<file path="src/rtl/reg_15_if.sv">
// Bus bundle for register R15: write path from the core input bus and the two read paths.
interface reg_15_if #(
   parameter int WIDTH = 16
);
   logic [WIDTH-1:0] BIN;
   logic             WR;
   logic             LDBUS;
   logic             LDALU;
   logic [WIDTH-1:0] BOUT;
   logic [WIDTH-1:0] ALU;

   // Control-unit / bus side
   modport master (
      output BIN, WR, LDBUS, LDALU,
      input  BOUT, ALU
   );

   // Register side
   modport slave (
      input  BIN, WR, LDBUS, LDALU,
      output BOUT, ALU
   );
endinterface

</file>
<file path="src/rtl/reg_15.sv">
// General-purpose register R15: one storage word, written on WR and read combinationally on BOUT/ALU.
// Define REG15_BUS_TRISTATE_EN to float BOUT when not selected; otherwise BOUT idles at zero.
module reg_15 #(
   parameter int               WIDTH       = 16,
   parameter logic [WIDTH-1:0] RESET_VALUE = '0
) (
   input logic     clk,
   input logic     RST,
   reg_15_if.slave bus
);

   logic [WIDTH-1:0] q;

   // BIN is only looked at under WR, so undriven bus bits cannot leak into q.
   always_ff @(posedge clk or negedge RST) begin
      if (!RST) begin
         q <= RESET_VALUE;
      end else if (bus.WR) begin
         q <= bus.BIN;
      end
   end

   assign bus.ALU = bus.LDALU ? q : '0;

`ifdef REG15_BUS_TRISTATE_EN
   assign bus.BOUT = bus.LDBUS ? q : 'z;
`else
   assign bus.BOUT = bus.LDBUS ? q : '0;
`endif

endmodule

</file>
<file path="src/flat_wrapper.sv">
// flat-port wrapper written by rule: the top's interface ports become plain ports
module reg_15_flat 
#(
   parameter int               WIDTH       = 16,
   parameter logic [WIDTH-1:0] RESET_VALUE = '0
)
  (clk, RST, bus_BIN, bus_WR, bus_LDBUS, bus_LDALU, bus_BOUT, bus_ALU);
  reg_15_if #(.WIDTH(WIDTH)) bus_i ();
  input logic clk;
  input logic RST;
  input wire logic [$bits(bus_i.BIN)-1:0] bus_BIN;
  input wire logic [$bits(bus_i.WR)-1:0] bus_WR;
  input wire logic [$bits(bus_i.LDBUS)-1:0] bus_LDBUS;
  input wire logic [$bits(bus_i.LDALU)-1:0] bus_LDALU;
  output wire logic [$bits(bus_i.BOUT)-1:0] bus_BOUT;
  output wire logic [$bits(bus_i.ALU)-1:0] bus_ALU;
  assign bus_i.BIN = bus_BIN;
  assign bus_i.WR = bus_WR;
  assign bus_i.LDBUS = bus_LDBUS;
  assign bus_i.LDALU = bus_LDALU;
  assign bus_BOUT = bus_i.BOUT;
  assign bus_ALU = bus_i.ALU;
  reg_15 #(.WIDTH(WIDTH), .RESET_VALUE(RESET_VALUE)) u_core (.clk(clk), .RST(RST), .bus(bus_i));
endmodule
</file>
<file path="config.mk">
export PLATFORM = asap7
export DESIGN_NAME = reg_15_flat
export DESIGN_NICKNAME = d
export VERILOG_FILES = /design/src/rtl/reg_15_if.sv /design/src/rtl/reg_15.sv /design/src/flat_wrapper.sv
export SDC_FILE = /design/constraint.sdc
export NUM_CORES = 1
export LEC_CHECK = 0
export CORE_AREA = 1 1 6.3 6.5
export CORNER = TC
export CTS_CLUSTER_DIAMETER = 25
export DETAILED_ROUTE_END_ITERATION = 10
export DIE_AREA = 0 0 7.3 7.5
export DONT_BUFFER_PORTS = 1
export PLACE_DENSITY = 0.7
export REMOVE_ABC_BUFFERS = 1
export SYNTH_ARGS = -nofsm -noshare
export SYNTH_HDL_FRONTEND = slang
export SYNTH_SLANG_ARGS = --single-unit
</file>
<file path="constraint.sdc">
# times in ps, capacitances in fF
create_clock -name clk -period 250 [get_ports clk]
set_input_delay 50 -clock clk [delete_from_list [all_inputs] [get_ports clk]]
set_output_delay 50 -clock clk [all_outputs]
set_load 5 [all_outputs]
</file>
==> reports/qor.yml, run 1 <==
status:
  status: "complete, no violations"
power:
  power_switching_w: 0.0000573
  internal-power_w: 0.0000972
  seq_power_share: 0.464
  power_density_nw_per_um2: 10500
  leakage_nw: 8.79
  switching_share: 0.371
  peakVddDrop_v: 0.00370
  combPwrFrac: 0.314
  clock_power_share: 0.222
critical_path:
  worstPathArrival_ps: 159
  critPathKind: "flip-flop to output port"
  critical_path_required_ps: 200
  start_kind: "flip-flop"
  r2r-start: "u_core.q[10]$_DFFE_PN0P_"
  setup.worst_path.end_class: "output port"
  cp_max_fo: 2
  crit_start: "u_core.q[14]$_DFFE_PN0P_"
clock_network:
  postCtsSetupRepairBufs: 0
  cts.sinks: 16
  numCtsBuffers: 3
  cts-root-buf: "BUFx2"
  htreeDepth: 1
  cts_tree: "built"
  clock_latency_ps: 42
  clockBufferDepth: 2
  cts.clk_slew.worst_paths_ps: 26
routing:
  vias: 819
  wire_per_inst_um: 1.57
  drt_iter0_drc: 16
  ant_nets: 0
  wl_um: 245
  dr.pass1.iters: 2
  drc_errors: 0
  viasPerCell: 5.25
floorplanning:
  fp.dieH_um: 7.50
  num_io_pins: 53
  die_w_um: 7.30
  rows: 20
  die-area_um2: 54.8
  coreArea_um2: 28.3
  start_util: 0.462
min_path:
  hold_start: "bus_BIN[9]"
  hold_class: "input pin to flip-flop"
final_layout:
  nFillCells: 176
  largest_reg_flops: 16
  postLayoutCellArea_um2: 14.7
  area_growth_pct: 12.2
  final_util: 0.519
  final_common_cell: "AND2x2"
  layout_common_cells: "AND2x2 (32), INVx1 (16), NOR2x1 (16), DFFASRHQNx1 (16), TIEHIx1 (16)"
  top_register: "u_core.q"
  drive_gt1_frac: 0.397
  largestRegisters: "u_core.q: 16 flops"
  antenna_cells: 0
  finalNetCount: 139
timing:
  layout_setup_ws_ps: 41.3
  rsz0062_at_grt: "no"
  maxSlewHeadroom: 0.793
  drv_slew: 0
  hold_viol_final: 0
  worstMarginPinSlew_ps: 66.3
  setup_viol: 0
  fin_crit_ps: 209
  min_period_over_period: 0.835
  skew_ps: 0
  fin_setup_tns_ps: 0
  max_clock_freq_mhz: 4790
placed_design:
  numPortBuffers: 0
  dp_hpwl_um: 194
  gp_congestion: 0.485
  placed_area_um2: 14.4
  place_worst_setup_slack_ps: 91.2
synthesis:
  ys_warn_count: 1
  yosysTopAreaCellShare: 0.464
  synth_largest_area_cell: "DFFASRHQNx1"
  synthCells: 102
  syn_area_um2: 13.1
  yosysSeqAreaShare: 0.464
  syn_area_per_cell_um2: 0.128
  ys_seq_elements: 16
  yosys.cell_types.count: 10
  yosys-top-cells-area: "DFFASRHQNx1 (46%), AND2x2 (21%), NOR2x1 (11%)"
grt:
  grt-ovfl-total: 0
  grt_pass1_vias: 851
  grt_max_degree: 33
  grt_pass1_wl_um: 384
  grt_use_total: 0.0558
flow_run:
  max_cap_viol_count: 0
[synth_stat cells]
cell          n
AND2x2       32
BUFx6f        2
DFFASRHQNx1  16
TIEHIx1       1
INVx1        16
BUFx2         2
AO21x2       10
NOR2x1       16
AO21x1        6
BUFx3         1
[power by group through the flow]
stage | Sequential (W) | Clock (W) | Combinational (W)
floorplan | 0.0000729 | 0 | 0.0000452
global placement | 0.0000733 | 0 | 0.0000468
detailed placement | 0.0000734 | 0 | 0.0000474
CTS | 0.0000717 | 0.0000351 | 0.0000491
global route | 0.0000720 | 0.0000372 | 0.0000506
finish | 0.0000716 | 0.0000343 | 0.0000486
[cell type report]
cell class	count	area, um^2	share of cell area
clock buffers	3	0.219	0.0149
repair buffers	1	0.0729	0.00497
well taps	40	1.17	0.0795
inverters	16	0.700	0.0477
flip-flops and latches	16	6.07	0.414
tie cells	16	0.700	0.0477
multi-input cells	64	5.74	0.392
[worst max-delay path, cell delays in order, from the launching register on]
cell and delay, ps:
DFFASRHQNx1 67, INVx1 17, AND2x2 31
[path summary, 6_finish.rpt]
check	end	slack, ps	depth (start not counted)
hold / removal	u_core.q[9]$_DFFE_PN0P_	7	1
min in group asynchronous	u_core.q[3]$_DFFE_PN0P_	9	1
setup / recovery	bus_BOUT[14]	41	2
setup reg to reg	u_core.q[10]$_DFFE_PN0P_	136	2
hold reg to reg	u_core.q[9]$_DFFE_PN0P_	74	2
max in group asynchronous	u_core.q[8]$_DFFE_PN0P_	222	1
[repair_timing]
action                                 4_1_cts  5_1_grt
resized for setup                            0        0
endpoints found under the hold margin       16        0
hold buffers                                 1        0
[logic make-up (layout without fill, tap and decap cells)]
| group | Yosys count | in the layout | synth area share |
|---|---|---|---|
| and+or+nand+nor | 48 | 48 | 0.321 |
| buffers and inverters | 21 | 20 | 0.0936 |
| AOI/OAI and AO/OA | 16 | 16 | 0.118 |
| DFF | 16 | 16 | 0.464 |
| other | 1 | 16 | 0.00334 |
[through the flow]
step	total power, W	hold slack (ps)	std cells
after floorplan	0.000118	28.8	112
after global placement	0.000120	29.1	152
after detailed placement	0.000121	29.0	152
after CTS	0.000156	5.52	156
after global routing	0.000160	4.08	156
final	0.000155	6.71	156
[per-layer routing]
metal | part of all wire | wire length, um | track usage
M2 | 0.30 | 73 | 0.0982
M3 | 0.46 | 113 | 0.106
M4 | 0.094 | 23 | 0.0182
M5 | 0.14 | 34 | 0.0540
M6 | 0 | 0 | 0
M7 | 0 | 0 | 0
Note: power is estimated with default switching activity, not from simulation.
==> run 2: changes to the inputs <==
PLACE_DENSITY = 0.72   (was 0.7)
clock period = 180 ps   (was 250 ps; I/O delays follow)
==> run 2 against run 1 <==
  * Die area did not move
  * First-iteration DRC count decreased by 88%
  * Sequential share of layout area shrank 11 points
  * Combinational power grew 130%
  * The run now ends with setup timing unresolved
  * Largest cell class is now multi-input combinational cells
  * Setup slack worse by 57 ps
  * Via count increased by 29%
  * Non-clock buffer count up 52
==> reports/qor.yml, run 2 (synthesis results as in run 1) <==
final_layout:
  antenna_cells: 0  # unchanged
  nFillCells: 173  # -1.7%
  top_register: "u_core.q"
  multi_input_area_um2: 6.68  # +16%
  finalNetCount: 191  # +37%
  final_cell_count_no_fill: 209  # +34%
  area_growth_pct: 52.6
  final_common_cell: "BUFx2"
  drive_gt1_frac: 0.633  # +0.237
  layout_common_cells: "BUFx2 (37), BUFx3 (19)"
  seqCellArea_um2: 6.07  # unchanged
  largestRegisters: "u_core.q: 16 flops"
  largest_reg_flops: 16  # unchanged
critical_path:
  crit_path_max_incr_delay_ps: 71  # +4 ps
  ff2ff_setup_slack_ps: 14  # -122 ps
  slowest_stage: "DFFASRHQNx1"
  worstPathArrival_ps: 159  # about the same
  critical_path_required_ps: 144  # -56 ps
  crit_path_cell_trace: "INVx2 > AND2x4"
  cpLargestDelayFamily: "flip-flops"
  start_kind: "flip-flop"
  critPathKind: "flip-flop to output port"
  cp_max_fo: 2  # unchanged
  crit_buf_inv: 1  # unchanged
  setup.worst_path.end_class: "output port"
grt:
  grt_max_degree: 33  # unchanged
  grt_pass1_vias: 1077  # +27%
  grt_use_total: 0.0654  # +0.00956
  grt-ovfl-total: 0  # unchanged
  grt_pass1_wl_um: 449  # +17%
floorplanning:
  die_w_um: 7.30  # unchanged
  start_util: 0.462  # unchanged
  coreArea_um2: 28.3  # unchanged
  fp.dieH_um: 7.50  # unchanged
  num_io_pins: 53  # unchanged
  die-area_um2: 54.8  # unchanged
  rows: 20  # unchanged
timing:
  rsz0062_at_grt: "yes"
  whs_ps: 8.41  # +1.70 ps
  drv_slew: 0  # unchanged
  worstMarginPinSlew_ps: 67.4  # +1.10 ps
  setup_viol: 32  # +32
  skew_ps: 0  # unchanged
  maxSlewHeadroom: 0.789  # -0.00344
  fin_crit_ps: 195
  layout_setup_ws_ps: -15.5  # -56.8 ps
  min_period_over_period: 1.09
  hold_viol_final: 0  # unchanged
  max_clock_freq_mhz: 5120
power:
  post-layout-total-power_w: 0.000279  # +80%
  peakVddDrop_v: 0.00673  # +82%
  power_density_nw_per_um2: 14000  # +32%
  leakage_nw: 15.1  # +72%
clock_network:
  cts.clk_slew.worst_paths_ps: 29  # +3 ps
  cts.sinks: 16  # unchanged
  cts-root-buf: "BUFx2"
  cts_tree: "built"
  numCtsBuffers: 3  # unchanged
  htreeDepth: 1  # unchanged
  clockBufferDepth: 2  # unchanged
  clock_latency_ps: 44  # +2 ps
status:
  status: "finished with violations"
  violations: "setup timing"
routing:
  dr.pass1.iters: 2  # unchanged
  drc_errors: 0  # unchanged
  wire_per_inst_um: 1.40  # -11%
  ant_nets: 0  # unchanged
  viasPerCell: 5.05  # -3.9%
  drt_iter0_drc: 2  # -14
  wl_um: 292  # +19%
  vias: 1055  # +29%
min_path:
  hold_class: "input pin to async pin"
placed_design:
  dp_hpwl_um: 182  # -6.0%
  dp_cells: 152  # unchanged
  gp_congestion: 0.498  # +2.6%
  numPortBuffers: 0  # unchanged
flow_run:
  max_cap_viol_count: 0  # unchanged
[run 2: changes by cell type in the layout (fill, tap and decap cells not counted)]
cell    previous run  this run
INVx1             16         8
BUFx3              0        19
BUFx2              4        37
AND2x2            32        16
AND2x4             0        16
INVx2              0         8
BUFx8              0         1
[run 2: metal layers]
| layer | track usage | vias up | routed length (um) |
|---|---|---|---|
| M5 | 0.0472 | 0 | 29 |
| M3 | 0.146 | 64 | 160 |
| M2 | 0.0991 | 534 | 80 |
| M6 | 0 | 0 | 0 |
| M7 | 0 | - | 0 |
| M4 | 0.0245 | 40 | 23 |
| M1 | - | 417 | - |
[run 2: repair_timing]
item	CTS	global route
hold buffers	34	0
endpoints found under the setup margin	32	32
gates cloned	0	0
endpoints found under the hold margin	32	0
pin swaps	0	3
setup buffers	14	5
resized for setup	6	18
[run 2: final cells by class]
cell class	instances	share of cell area
multi-input cells	64	0.335
clock buffers	4	0.0197
inverters	16	0.0409
repair buffers	53	0.207
tie cells	16	0.0351
flip-flops and latches	16	0.304
well taps	40	0.0584
[run 2: power by group]
| part | internal [W] | switching, W | total, W |
|---|---|---|---|
| combinational | 0.0000566 | 0.0000537 | 0.000110 |
| sequential | 0.0000925 | 0.00000663 | 0.0000992 |
| clock | 0.0000357 | 0.0000334 | 0.0000691 |
| total | 0.000185 | 0.0000937 | 0.000279 |
[run 2: worst paths after layout]
kind | cells past startpoint | end | startpoint
setup / recovery | 2 | bus_BOUT[8] | u_core.q[8]$_DFFE_PN0P_
max in group asynchronous | 2 | u_core.q[3]$_DFFE_PN0P_ | RST
hold / removal | 2 | u_core.q[9]$_DFFE_PN0P_ | RST
min in group clk | 2 | u_core.q[11]$_DFFE_PN0P_ | bus_WR
setup reg to reg | 5 | u_core.q[14]$_DFFE_PN0P_ | u_core.q[14]$_DFFE_PN0P_
hold reg to reg | 3 | u_core.q[8]$_DFFE_PN0P_ | u_core.q[8]$_DFFE_PN0P_
[run 2: per-stage QoR]
stage	instance area [um^2]	TNS (ps)	utilization	worst slack [ps]
2_1_floorplan	13.2	0	-	40.9
3_5_place_dp	14.4	0	0.508	35.8
5_1_grt	20.0	-580	0.706	-20.7
3_3_place_gp	14.4	0	0.508	35.4
4_1_cts	18.7	-399	0.662	-14.4
6_report	20.0	-386	0.706	-15.5
==> run 3: changes to the inputs <==
CTS_BUF_LIST = BUFx2_ASAP7_75t_R   (was unset)
==> run 3 against run 2 <==
  * The flow still finishes with violations (setup timing)
  * Global-route usage barely moved
  * Clock skew did not move
  * Setup slack improved by 0.32 ps
  * Cell count rose by 0.48%
  * Core utilization fell by 1.0 points
  * Non-clock buffer count rose by 1
  * Via count rose by 1.3%
  * Highest routed layer unchanged
==> reports/qor.yml, run 3 (synthesis results as in run 1) <==
final_layout:
  final_util: 0.695  # -0.0103
  finalNetCount: 192  # +0.52%
  seqCellArea_um2: 6.07  # unchanged
  largestRegisters: "u_core.q: 16 flops"
  antenna_cells: 0  # unchanged
  nFillCells: 167  # -3.5%
  drive_gt1_frac: 0.624  # -0.00961
  largest_reg_flops: 16  # unchanged
  layout_common_cells: "BUFx2 (37), AND2x2 (20), BUFx3 (20)"
  final_common_cell: "BUFx2"
  area_growth_pct: 50.4
  top_register: "u_core.q"
  multi_input_area_um2: 6.44  # -3.5%
status:
  status: "finished with violations"
  violations: "setup timing"
timing:
  fin_crit_ps: 195  # -0.321 ps
  min_period_over_period: 1.08  # -0.00178
  drv_slew: 0  # unchanged
  maxSlewHeadroom: 0.786  # -0.00370
  setup_viol: 32  # unchanged
  worstMarginPinSlew_ps: 68.6  # +1.18 ps
  fin_setup_tns_ps: -379  # +6.50 ps
  skew_ps: 0  # unchanged
  hold_viol_final: 0  # unchanged
  rsz0062_at_grt: "yes"
  max_clock_freq_mhz: 5120  # +0.16%
  layout_setup_ws_ps: -15.1  # +0.321 ps
critical_path:
  start_kind: "flip-flop"
  r2r_cells: 5  # unchanged
  r2r-start: "u_core.q[3]$_DFFE_PN0P_"
  r2r-end: "u_core.q[3]$_DFFE_PN0P_"
  critPathKind: "flip-flop to output port"
  ff2ff_setup_slack_ps: 14  # about the same
  setup.worst_path.end_class: "output port"
  critical_path_required_ps: 144  # about the same
  cp_max_fo: 2  # unchanged
  worstPathArrival_ps: 159  # about the same
routing:
  wire_per_inst_um: 1.39  # -0.48%
  drc_errors: 0  # unchanged
  ant_nets: 0  # unchanged
  vias: 1069  # +1.3%
  wl_um: 292  # unchanged
  dr.pass1.iters: 3  # +1
  drt_iter0_drc: 5  # +3
  viasPerCell: 5.09  # +0.84%
clock_network:
  numCtsBuffers: 3  # unchanged
  clock_latency_ps: 44  # about the same
  cts-root-buf: "BUFx2"
  clockBufferDepth: 2  # unchanged
  cts.sinks: 16  # unchanged
  htreeDepth: 1  # unchanged
  cts_tree: "built"
  cts.clk_slew.worst_paths_ps: 29  # about the same
floorplanning:
  coreArea_um2: 28.3  # unchanged
  rows: 20  # unchanged
  die-area_um2: 54.8  # unchanged
  fp.dieH_um: 7.50  # unchanged
  num_io_pins: 53  # unchanged
  start_util: 0.462  # unchanged
  die_w_um: 7.30  # unchanged
min_path:
  hold_class: "input pin to async pin"
power:
  peakVddDrop_v: 0.00627  # -6.8%
  leakage_nw: 14.6  # -3.4%
  power_density_nw_per_um2: 13200  # -5.1%
grt:
  grt_pass1_vias: 1075  # -0.19%
  grt_max_degree: 33  # unchanged
  grt_use_total: 0.0650  # -0.000401
  grt_pass1_wl_um: 447  # -0.45%
  grt-ovfl-total: 0  # unchanged
placed_design:
  gp_congestion: 0.498  # unchanged
  numPortBuffers: 0  # unchanged
  dp_hpwl_um: 182  # unchanged
flow_run:
  max_cap_viol_count: 0  # unchanged
-- run 3: what timing repair did --
action | CTS | global route
setup buffers | 14 | 6
hold buffers | 34 | 0
setup endpoints to repair | 32 | 32
resized for setup | 6 | 12
endpoints found under the hold margin | 32 | 0
pin swaps | 0 | 2
-- run 3: critical path, stage by stage (launching register included) --
cell and delay (ps):
DFFASRHQNx1 71, INVx2 17, AND2x4 26
-- run 3: how the worst max path moves through the flow --
stage                              from           end  slack (ps)
6_report        u_core.q[1]$_DFFE_PN0P_    bus_ALU[1]         -15
3_3_place_gp    u_core.q[5]$_DFFE_PN0P_   bus_BOUT[5]          35
2_1_floorplan   u_core.q[0]$_DFFE_PN0P_    bus_ALU[0]          41
5_1_grt         u_core.q[1]$_DFFE_PN0P_    bus_ALU[1]         -21
4_1_cts         u_core.q[1]$_DFFE_PN0P_    bus_ALU[1]         -14
3_5_place_dp   u_core.q[15]$_DFFE_PN0P_  bus_BOUT[15]          36
-- run 3: cell type report --
cell class,count,share of cell area
Tie cell,16,0.0356
Timing Repair Buffer,54,0.215
Clock buffer,3,0.0111
Inverter,16,0.0400
Multi-Input combinational cell,64,0.328
Tap cell,40,0.0593
Sequential cell,16,0.308
Clock inverter,1,0.00297
-- run 3: metrics by stage --
stage	cells	hold slack (ps)	setup slack [ps]	total power, W	cell area (um^2)
after global routing	210	7.80	-21.3	0.000270	19.7
final	210	8.42	-15.1	0.000260	19.7
after CTS	204	8.81	-13.9	0.000251	18.6
after detailed placement	152	15.0	35.8	0.000167	14.4
after global placement	152	15.1	35.4	0.000167	14.4
after floorplan	112	14.8	40.9	0.000164	13.2
-- run 3: where the power goes --
part	switching, W	internal [W]
logic	0.0000534	0.0000559
clock network	0.0000337	0.0000187
registers	0.00000626	0.0000925
-- run 3: per-layer routing --
layer / wire [um] / GRT usage
M6: 0 / 0
M7: 0 / 0
M5: 30 / 0.0479
M3: 156 / 0.145
M2: 76 / 0.0998
M4: 28 / 0.0230
